--- src/rtl/bus_if.sv ---
// Bus-master end of the shared bus: one arbitrated single-word access per pipeline request.
// Latency: busAs_ asserts 2 cycles after as_ with immediate grant; busy drops in the busRdy_=0 cycle.
// Backpressure: busy stalls the pipeline while requesting/accessing; stall holds completion in STALL.

`ifndef WORD_ADDR_BUS
`define WORD_ADDR_BUS 30
`endif
`ifndef WORD_DATA_BUS
`define WORD_DATA_BUS 32
`endif

module bus_if (
    input  logic                       clk,
    input  logic                       reset_,
    input  logic                       stall,
    input  logic                       flush,
    output logic                       busy,
    input  logic [`WORD_ADDR_BUS-1:0]  addr,
    input  logic                       as_,
    input  logic                       rw,
    input  logic [`WORD_DATA_BUS-1:0]  wrData,
    output logic [`WORD_DATA_BUS-1:0]  rdData,
    output logic                       busReq_,
    input  logic                       busGrnt_,
    output logic [`WORD_ADDR_BUS-1:0]  busAddr,
    output logic                       busAs_,
    output logic                       busRW,
    output logic [`WORD_DATA_BUS-1:0]  busWrData,
    input  logic [`WORD_DATA_BUS-1:0]  busRdData,
    input  logic                       busRdy_
);

    typedef enum logic [1:0] {
        IDLE   = 2'd0,
        REQ    = 2'd1,
        ACCESS = 2'd2,
        STALL  = 2'd3
    } state_t;

    state_t                     state;
    logic [`WORD_DATA_BUS-1:0]  rdBuf;

    always_ff @(posedge clk) begin
        if (!reset_) begin
            state     <= IDLE;
            rdBuf     <= '0;
            busReq_   <= 1'b1;
            busAs_    <= 1'b1;
            busRW     <= 1'b0;
            busAddr   <= '0;
            busWrData <= '0;
        end else begin
            case (state)
                IDLE: begin
                    if (!as_ && !flush) begin
                        busAddr   <= addr;
                        busRW     <= rw;
                        busWrData <= wrData;
                        busReq_   <= 1'b0;
                        state     <= REQ;
                    end
                end
                REQ: begin
                    if (!busGrnt_) begin
                        busAs_ <= 1'b0;
                        state  <= ACCESS;
                    end
                end
                ACCESS: begin
                    // Strobe is a single-cycle pulse; grant loss or flush here never aborts.
                    busAs_ <= 1'b1;
                    if (!busRdy_) begin
                        busReq_   <= 1'b1;
                        busAddr   <= '0;
                        busRW     <= 1'b0;
                        busWrData <= '0;
                        if (busRW) begin
                            rdBuf <= busRdData;
                        end
                        state <= stall ? STALL : IDLE;
                    end
                end
                STALL: begin
                    if (!stall) begin
                        state <= IDLE;
                    end
                end
                default: state <= IDLE;
            endcase
        end
    end

    always_comb begin
        busy   = 1'b0;
        rdData = rdBuf;
        case (state)
            IDLE:    busy = ~as_ & ~flush;
            REQ:     busy = 1'b1;
            ACCESS: begin
                busy = busRdy_;
                // Forward slave data in the ready cycle so the pipeline need not wait for rdBuf.
                if (!busRdy_ && busRW) begin
                    rdData = busRdData;
                end
            end
            STALL:   busy = 1'b0;
            default: busy = 1'b0;
        endcase
    end

endmodule

--- config.mk ---
export PLATFORM = ihp-sg13g2
export DESIGN_NAME = bus_if
export DESIGN_NICKNAME = d
export VERILOG_FILES = /design/src/rtl/bus_if.sv
export SDC_FILE = /design/constraint.sdc
export NUM_CORES = 1
export LEC_CHECK = 0
export ABC_AREA = 1
export BUFFER_PORTS_ARGS = -buffer_cell sg13g2_buf_4
export CAP_MARGIN = 20
export CORE_MARGIN = 25
export CORE_UTILIZATION = 45
export CTS_BUF_LIST = sg13g2_buf_8 sg13g2_buf_16
export CTS_CLUSTER_SIZE = 5
export DETAILED_ROUTE_END_ITERATION = 8
export GPL_TIMING_DRIVEN = 0
export MAX_ROUTING_LAYER = Metal4
export PLACE_DENSITY = 0.73
export SKIP_CTS_REPAIR_TIMING = 1
export SLEW_MARGIN = 20
export SYNTH_ARGS = -nofsm -noshare
export SYNTH_HDL_FRONTEND = slang
export SYNTH_SLANG_ARGS = --single-unit
--- constraint.sdc ---
create_clock -name clk -period 1.7 [get_ports clk]
set_input_delay 0.085 -clock clk [delete_from_list [all_inputs] [get_ports clk]]
set_output_delay 0.085 -clock clk [all_outputs]
set_load 0.05 [all_outputs]
==> flow_metrics.env, run 1 <==
export IMPL_synth_compound_area_frac=0.1070
export IMPL_r2r_cells=10
export IMPL_holdPathEnd="busAddr[15]"
export IMPL_initial_core_util=0.4641
export IMPL_insertion_delay_ns=0.30
export IMPL_post_route_min_period_ns=1.545
export IMPL_drt_total_wl_microns=24570
export IMPL_synthFlopType="dfrbpq_1"
export IMPL_port_buffers=199
export IMPL_synth_mux_area_frac=0
export IMPL_outcome="complete, but fails checks"
export IMPL_relSlewSlack=0.8772
export IMPL_yosysSeqAreaShare=0.5835
export IMPL_cp_data_arrival_time_ns=1.46
export IMPL_synth_simple_area_share=0.2185
export IMPL_hp_class="in2reg"
export IMPL_rows=35
export IMPL_grt_pass1_vias=4517
export IMPL_yosys_area_top_type_share=0.5835
export IMPL_hold_viol_final=0
export IMPL_crit_path_max_fanout=8
export IMPL_wl_metal2_microns=13660
export IMPL_overflow=0
export IMPL_rr_endpoint="busWrData[22]"
export IMPL_die_y_microns=185.9
export IMPL_p_leak_nw=373.8
export IMPL_synth_comb_area_leader="simple AND/OR/NAND/NOR gates"
export IMPL_drt_pass1_iter_count=4
export IMPL_antenna_found_initial=0
export IMPL_peakVddDrop_mv=13.98
export IMPL_yosysWarnings=1
export IMPL_setup_viol=0
export IMPL_rsz0062_at_grt="no"
export IMPL_path_class="reg2out"
export IMPL_htree_levels=4
export IMPL_drive_gt1_frac=0.2810
export IMPL_required_ns=1.62
export IMPL_tap_cells=0
export IMPL_drcViolationCount=0
export IMPL_dp_hpwl_microns=18360
export IMPL_wire_per_inst_microns=26.06
export IMPL_rrSetupSlack_ns=0.26
export IMPL_hold_depth=3
export IMPL_critPathLaunchType="flip-flop"
export IMPL_avgViaCountPerCell=4.990
export IMPL_synth_cells=494
export IMPL_rr_startpoint="state[1]"
export IMPL_fp_dieArea_sq_um=34560
export IMPL_die_w_microns=185.9
export IMPL_fin_util=0.7942
export IMPL_ys_top_cells_by_count="99 x dfrbpq_1, 75 x nand2_1, 67 x nand3_1, 65 x a21oi_1, 40 x nor2_1"
export IMPL_cts_tree="built"
export IMPL_end_kind="output port"
export IMPL_maxCapViolCount=0
export IMPL_place_congestion=0.7519
export IMPL_hp_start="addr[15]"
export IMPL_yosysTopAreaCell="dfrbpq_1"
export IMPL_min_period_over_period=0.9089
export IMPL_yosysMostFrequentCell="dfrbpq_1"
export IMPL_cts_buffer_depth=2
export IMPL_numClockSinks=99
export IMPL_synth_area_sq_um=8312
export IMPL_synth_xor_xnor_area_share=0
export IMPL_gr_usage_all_layers=0.1194
export IMPL_vias=4706
export IMPL_num_io_pins=200
export IMPL_path_clk_slew_ns=0.03
export IMPL_final_nets=1034
export IMPL_grt_pass1_wl_microns=32460
export IMPL_ys_ff_latch=99
export IMPL_core_area_sq_um=17910
export IMPL_tns_ns=0
export IMPL_failed_checks="max-fanout violations"
export IMPL_numCtsBuffers=17
export IMPL_drt_initial_drc_count=303
export IMPL_ant_nets=0
export IMPL_wl_metal4_microns=838
export IMPL_drv_fanout=1
export IMPL_skew_ns=0.004053
export IMPL_syn_area_per_cell_sq_um=16.83
export IMPL_metal3_length_microns=10070
export IMPL_root_buffer="buf_8"
export IMPL_ys_types=18
export IMPL_grt_max_degree=17
export IMPL_pwr_density_cell_nw_per_um2=514.6
export IMPL_ys_top_cells_by_area="dfrbpq_1 58%, nand3_1 7.3%, a21oi_1 7.1%, nand2_1 6.5%, buf_8 3.7%"
export IMPL_max_freq_mhz=647.2
export IMPL_area_growth_pct=71.12
export IMPL_tightest_slew_ns=0.3078
export IMPL_slew_violations=0
export IMPL_antenna_cells=0
export IMPL_hold_ws_ns=0.009069
[worst max-delay path, cell delays in order, from the launching register on]
cell      delay [ns]
dfrbpq_1        0.21
inv_4           0.05
nand2_2         0.06
inv_2           0.05
nand3_1         0.07
buf_4           0.09
buf_4           0.11
buf_8           0.09
buf_2           0.12
o21ai_1         0.15
inv_1           0.06
buf_4           0.11
[power breakdown]
part           internal (mW)  total [mW]  switching (mW)
clock                   1.43        2.16           0.730
sequential              3.43        3.52          0.0868
combinational          0.689        1.64           0.946
[cells in the final DEF (no fill, tap or decap)]
cell type | netlist | final
nand2_2 | 2 | 2
buf_4 | 1 | 202
o21ai_1 | 33 | 33
buf_2 | 13 | 18
nor2_1 | 40 | 40
dfrbpq_1 | 99 | 98
nand2b_2 | 8 | 8
inv_1 | 37 | 50
nand2b_1 | 24 | 24
nand2_1 | 75 | 75
a21oi_1 | 65 | 65
nor2b_1 | 2 | 2
dlygate4sd3_1 | 0 | 64
nand3_1 | 67 | 67
buf_16 | 0 | 16
inv_2 | 2 | 2
tiehi | 1 | 99
dfrbpq_2 | 0 | 1
inv_4 | 2 | 2
buf_1 | 10 | 61
buf_8 | 13 | 14
[cell type report]
type | instances | area, sq um
clock buffer | 17 | 749.3
tie | 99 | 718.5
clock inverter | 13 | 70.76
timing repair buffer | 321 | 4378
multi-input combinational | 316 | 2705
buffer | 37 | 511.7
fill | 708 | 3685
sequential | 99 | 4852
inverter | 41 | 237.7
[metrics by stage]
step	std cells	setup WS (ns)	cell area, sq um	power [mW]
2_1_floorplan	592	0.6697	9023	4.419
3_3_place_gp	791	0.6487	11910	4.966
3_5_place_dp	829	0.1653	12190	5.056
4_1_cts	859	-0.1658	13010	7.223
5_1_grt	943	0.009013	14220	7.578
6_report	943	0.1548	14220	7.319
[how the worst max path moves through the flow]
stage | startpoint | end | cells past startpoint
floorplan | busRW | rdData[29] | 5
global placement | state[1] | rdData[10] | 8
detailed placement | state[0] | rdData[4] | 12
CTS | state[0] | rdData[4] | 12
global route | state[0] | rdData[5] | 11
finish | state[0] | rdData[15] | 11
[registers in the layout, summed over array words and instances (netlist names)]
| signal | cells |
|---|---|
| busAs_ | 1 |
| busAddr | 30 |
| rdBuf | 32 |
| busRW | 1 |
| busWrData | 32 |
| busReq_ | 1 |
| state | 2 |
[layer usage]
metal | part of all wire | vias up | GRT usage
Metal1 | - | 2473 | -
Metal2 | 0.56 | 2139 | 0.2202
Metal3 | 0.41 | 94 | 0.1337
Metal4 | 0.034 | 0 | 0
Metal5 | 0 | - | -
[cell families (layout without fill, tap and decap cells)]
group | Yosys count | in the layout
buf+inv | 78 | 429
simple gates | 218 | 218
other cells | 1 | 99
flops | 99 | 99
compound gates | 98 | 98
No activity file was read; power rests on OpenSTA's default activity.
==> run 2, diff against run 1 <==
--- a/config.mk
+++ b/config.mk
@@ -15,7 +15,7 @@
 export DETAILED_ROUTE_END_ITERATION = 8
 export GPL_TIMING_DRIVEN = 0
 export MAX_ROUTING_LAYER = Metal4
-export PLACE_DENSITY = 0.73
+export PLACE_DENSITY = 0.76
 export SKIP_CTS_REPAIR_TIMING = 1
 export SLEW_MARGIN = 20
 export SYNTH_ARGS = -nofsm -noshare
==> constraint.sdc (replaced) <==
create_clock -name clk -period 1.32 [get_ports clk]
set_input_delay 0.066 -clock clk [delete_from_list [all_inputs] [get_ports clk]]
set_output_delay 0.066 -clock clk [all_outputs]
set_load 0.05 [all_outputs]
==> run 2 against run 1 <==
  * The flow finishes with violations (max-fanout violations, negative setup slack)
  * Register-to-register slack got worse by 0.29 ns
  * Worst setup slack got worse by 0.32 ns
  * Final cell count increased by 2.9%
  * Sequential share of layout area decreased by 1.6 points
  * Non-clock buffer count increased by 27
  * Die area unchanged
  * Wire length increased by 4.7%
  * First-iteration DRC count decreased by 5.6%
  * Via count increased by 4.1%
  * Count of clock-buffer cells in the layout unchanged
==> flow_metrics.env, run 2 (synthesized netlist as in run 1, its figures left out) <==
export IMPL_rsz0062_at_grt="yes"
export IMPL_ant_nets=0
export IMPL_failed_checks="max-fanout violations, negative setup slack"
export IMPL_critPathLaunchType="flip-flop"
export IMPL_overflow=0
export IMPL_place_inst=829
export IMPL_holdPathEnd="rdBuf[5]"
export IMPL_rows=35
export IMPL_cts_buffer_depth=2
export IMPL_startpoint="state[0]"
export IMPL_htree_levels=4
export IMPL_cp_data_arrival_time_ns=1.42
export IMPL_drt_initial_drc_count=286
export IMPL_maxCapViolCount=0
export IMPL_grt_pass1_wl_microns=33100
export IMPL_dp_hpwl_microns=18710
export IMPL_pre_cts_ws_ns=-0.2032
export IMPL_root_buffer="buf_8"
export IMPL_antenna_found_initial=0
export IMPL_max_stage_delay_ns=0.20
export IMPL_port_buffers=199
export IMPL_numCtsBuffers=17
export IMPL_rr_endpoint="state[0]"
export IMPL_drt_pass1_iter_count=4
export IMPL_crit_path_max_fanout=8
export IMPL_hold_viol_final=0
export IMPL_rr_startpoint="state[0]"
export IMPL_hold_depth=3
export IMPL_path_class="reg2out"
export IMPL_p_total_mw=9.576
export IMPL_path_clk_slew_ns=0.03
export IMPL_layout_common_cells="180 x buf_4, 99 x tiehi, 97 x dfrbpq_1"
export IMPL_hp_class="in2reg"
export IMPL_drive_gt1_frac=0.2876
export IMPL_grt_pass1_vias=4611
export IMPL_setup_viol=31
export IMPL_required_ns=1.25
export IMPL_slew_violations=0
export IMPL_final_common_cell="buf_4"
export IMPL_num_io_pins=200
export IMPL_wire_per_inst_microns=26.53
export IMPL_worst_slack_ns=-0.1610
export IMPL_area_growth_pct=79.39
export IMPL_insertion_delay_ns=0.29
export IMPL_p_leak_nw=359.0
export IMPL_drt_total_wl_microns=25740
export IMPL_crit_path_top_delay_cell="dfrbpq_2"
export IMPL_initial_core_util=0.4641
export IMPL_grt_max_degree=17
export IMPL_avgViaCountPerCell=5.052
export IMPL_post_route_min_period_ns=1.481
export IMPL_tap_cells=0
export IMPL_top_regs="busWrData x32, rdBuf x32, busAddr x30"
export IMPL_peakVddDrop_mv=23.62
export IMPL_crit_path_frequent_cell="buf_16"
export IMPL_drcViolationCount=0
export IMPL_vias=4900
export IMPL_crit_path_cell_trace="inv_4, nand2_2, inv_2, nand3_1, buf_4, buf_16, buf_16, buf_1, o21ai_1, inv_1, buf_8"
export IMPL_fp_dieArea_sq_um=34560
export IMPL_relSlewSlack=0.9243
export IMPL_r2r_cells=17
export IMPL_tightest_slew_ns=0.1898
export IMPL_drv_fanout=1
export IMPL_stdcell_count=970
export IMPL_tns_ns=-2.134
export IMPL_hp_start="busRdData[5]"
export IMPL_rrSetupSlack_ns=-0.03
export IMPL_skew_ns=0.004645
export IMPL_min_period_over_period=1.122
export IMPL_antenna_cells=0
export IMPL_die_w_microns=185.9
export IMPL_gr_usage_all_layers=0.1208
export IMPL_end_kind="output port"
export IMPL_pwr_density_cell_nw_per_um2=642.2
export IMPL_outcome="complete, but fails checks"
export IMPL_die_y_microns=185.9
export IMPL_place_congestion=0.7504
export IMPL_core_area_sq_um=17910
export IMPL_cts_tree="built"
export IMPL_numClockSinks=99
export IMPL_final_nets=1061
export IMPL_max_freq_mhz=675.2
## run 2: worst max-delay path by stage
stage	slack [ns]	end
floorplan	0.31	rdData[29]
global placement	0.29	rdData[19]
detailed placement	-0.20	rdData[2]
CTS	-0.55	rdData[2]
global route	-0.25	rdData[13]
finish	-0.16	rdData[13]
## run 2: metrics by stage
stage                     hold WS (ns)  utilization  cell area, sq um
after floorplan                 0.1350            -              9023
after global placement          0.2329       0.6651             11910
after detailed placement        0.2368       0.6805             12190
after CTS                     -0.07803       0.7263             13010
after global routing        -0.0004497       0.8326             14910
final                          0.01031       0.8326             14910
## run 2: final cells by class
| class | count | area, sq um |
|---|---|---|
| clock buffers | 17 | 749.3 |
| tie cells | 99 | 718.5 |
| clock inverters | 13 | 70.76 |
| flip-flops and latches | 99 | 4854 |
| plain buffers | 37 | 533.4 |
| repair buffers | 348 | 5042 |
| multi-input cells | 316 | 2705 |
| fillers | 620 | 2997 |
| inverters | 41 | 237.7 |
## run 2: metal layers
layer	global-route usage	up-vias	wire length [microns]
Metal4	0.0005249	0	1097
Metal5	-	-	0
Metal3	0.1355	127	10330
Metal2	0.2222	2244	14310
Metal1	-	2529	-
## run 2: power by group
group / total (mW) / switching (mW) / internal, mW
Clock: 2.76 / 0.922 / 1.84
Sequential: 4.54 / 0.111 / 4.43
Combinational: 2.27 / 1.26 / 1.01
## run 2: critical path: cells and delay by family (launching register included)
family	cells	cell delay, ns
AND/OR/NAND/NOR	2	0.12
AO/OA/AOI/OAI	1	0.16
flip-flops	1	0.20
buffers and inverters	8	0.63
==> run 3, diff against run 2 <==
--- a/config.mk
+++ b/config.mk
@@ -13,9 +13,9 @@
 export CTS_BUF_LIST = sg13g2_buf_8 sg13g2_buf_16
 export CTS_CLUSTER_SIZE = 5
 export DETAILED_ROUTE_END_ITERATION = 8
-export GPL_TIMING_DRIVEN = 0
+export GPL_ROUTABILITY_DRIVEN = 0
 export MAX_ROUTING_LAYER = Metal4
-export PLACE_DENSITY = 0.76
+export PLACE_DENSITY = 0.78
 export SKIP_CTS_REPAIR_TIMING = 1
 export SLEW_MARGIN = 20
 export SYNTH_ARGS = -nofsm -noshare
==> run 3 against run 2 <==
  * Critical endpoint is now rdData[18]
  * Clock power is essentially flat
  * First-iteration DRC count up 5.2%
  * Worst hold slack improved by 0.046 ns
  * The run still ends with max-fanout violations, negative setup slack unresolved
  * Critical path type unchanged
  * Critical path depth down 2
  * Cell area fell by 3.1%
  * Sequential power hardly changed
  * Fmax is 5.3% higher
  * Total power shrank 2.0%
  * Non-clock buffer count fell by 11
  * Core utilization decreased by 2.5 points
==> flow_metrics.env, run 3 (synthesized netlist as in run 1, its figures left out) <==
export IMPL_core_area_sq_um=17910
export IMPL_failed_checks="max-fanout violations, negative setup slack"
export IMPL_drt_initial_drc_count=301
export IMPL_required_ns=1.25
export IMPL_rrSetupSlack_ns=0.13
export IMPL_fp_dieArea_sq_um=34560
export IMPL_cp_data_arrival_time_ns=1.34
export IMPL_slew_violations=0
export IMPL_avgViaCountPerCell=4.994
export IMPL_rows=35
export IMPL_die_y_microns=185.9
export IMPL_peakVddDrop_mv=16.10
export IMPL_grt_pass1_vias=4598
export IMPL_root_buffer="buf_8"
export IMPL_antenna_cells=0
export IMPL_crit_path_max_fanout=7
export IMPL_die_w_microns=185.9
export IMPL_path_clk_slew_ns=0.03
export IMPL_relSlewSlack=0.9023
export IMPL_layout_common_cells="187 x buf_4, 99 x tiehi, 97 x dfrbpq_1"
export IMPL_area_growth_pct=73.91
export IMPL_critPathLaunchType="flip-flop"
export IMPL_ant_nets=0
export IMPL_wire_per_inst_microns=26.13
export IMPL_pwr_density_cell_nw_per_um2=649.2
export IMPL_p_total_mw=9.385
export IMPL_rr_endpoint="busWrData[17]"
export IMPL_maxCapViolCount=0
export IMPL_overflow=0
export IMPL_r2r_cells=9
export IMPL_pre_cts_ws_ns=0.1229
export IMPL_port_buffers=199
export IMPL_drt_pass1_iter_count=4
export IMPL_drive_gt1_frac=0.2669
export IMPL_drv_fanout=1
export IMPL_num_io_pins=200
export IMPL_vias=4789
export IMPL_initial_core_util=0.4641
export IMPL_drt_total_wl_microns=25060
export IMPL_tightest_slew_ns=0.2449
export IMPL_setup_viol=26
export IMPL_stdcell_count=959
export IMPL_post_route_min_period_ns=1.406
export IMPL_hp_class="in2reg"
export IMPL_min_period_over_period=1.065
export IMPL_cts_tree="built"
export IMPL_holdPathEnd="rdBuf[9]"
export IMPL_antenna_found_initial=0
export IMPL_path_class="reg2out"
export IMPL_rsz0062_at_grt="yes"
export IMPL_grt_pass1_wl_microns=31940
export IMPL_top_regs="busWrData x32, rdBuf x32, busAddr x30"
export IMPL_worst_slack_ns=-0.08600
export IMPL_hold_ws_ns=0.05624
export IMPL_postPlaceCellArea_sq_um=11920
export IMPL_gr_usage_all_layers=0.1159
export IMPL_hp_start="busRdData[9]"
export IMPL_numClockSinks=99
export IMPL_p_leak_nw=373.5
export IMPL_skew_ns=0.003655
export IMPL_startpoint="state[1]"
export IMPL_final_common_cell="buf_4"
export IMPL_grt_max_degree=17
export IMPL_numCtsBuffers=17
export IMPL_tap_cells=0
export IMPL_rr_startpoint="state[1]"
export IMPL_insertion_delay_ns=0.29
export IMPL_end_kind="output port"
export IMPL_htree_levels=4
export IMPL_hold_viol_final=0
export IMPL_dp_hpwl_microns=17890
export IMPL_drcViolationCount=0
export IMPL_outcome="complete, but fails checks"
export IMPL_final_nets=1050
export IMPL_hold_depth=4
export IMPL_design_area_sq_um=14460
export IMPL_cts_buffer_depth=2
export IMPL_max_freq_mhz=711.2
export IMPL_place_inst=822
==> run 3: power by group <==
| part | internal, mW | switching (mW) |
|---|---|---|
| Sequential | 4.43 | 0.113 |
| Clock | 1.84 | 0.907 |
| Combinational | 0.861 | 1.23 |
==> run 3: worst max path at each step <==
stage,to,slack [ns],cells past startpoint
finish,rdData[18],-0.09,9
detailed placement,busAddr[0],0.12,9
global placement,busAddr[7],0.16,9
CTS,rdData[27],-0.16,8
floorplan,rdData[29],0.31,5
global route,rdData[18],-0.17,9
==> run 3: final cells by class <==
cell class                      instances  area, sq um
Clock inverter                         13        70.76
Tie cell                               99        718.5
Fill cell                             649         3453
Sequential cell                        99         4854
Timing Repair Buffer                  374         5120
Multi-Input combinational cell        316         2705
Clock buffer                           17        749.3
Inverter                               41        237.7
==> run 3: critical path, stage by stage, from the launching register on <==
cell	delay, ns
dfrbpq_2	0.21
nand2_2	0.08
inv_2	0.05
nand3_1	0.08
buf_4	0.10
buf_8	0.09
buf_8	0.08
o21ai_1	0.17
inv_1	0.09
buf_8	0.10
==> run 3: routing by layer <==
layer   vias up  wire (microns)  GRT usage
Metal1     2505               -          -
Metal2     2175           14290     0.2071
Metal3      109           10120     0.1350
Metal4        0             646          0
Metal5        -               0          -
==> run 3: per-stage QoR <==
step,setup TNS (ns),utilization
global placement,0,0.6655
global route,-3.317,0.8072
CTS,-3.301,0.7112
detailed placement,0,0.6655
floorplan,0,-
finish,-0.6009,0.8072
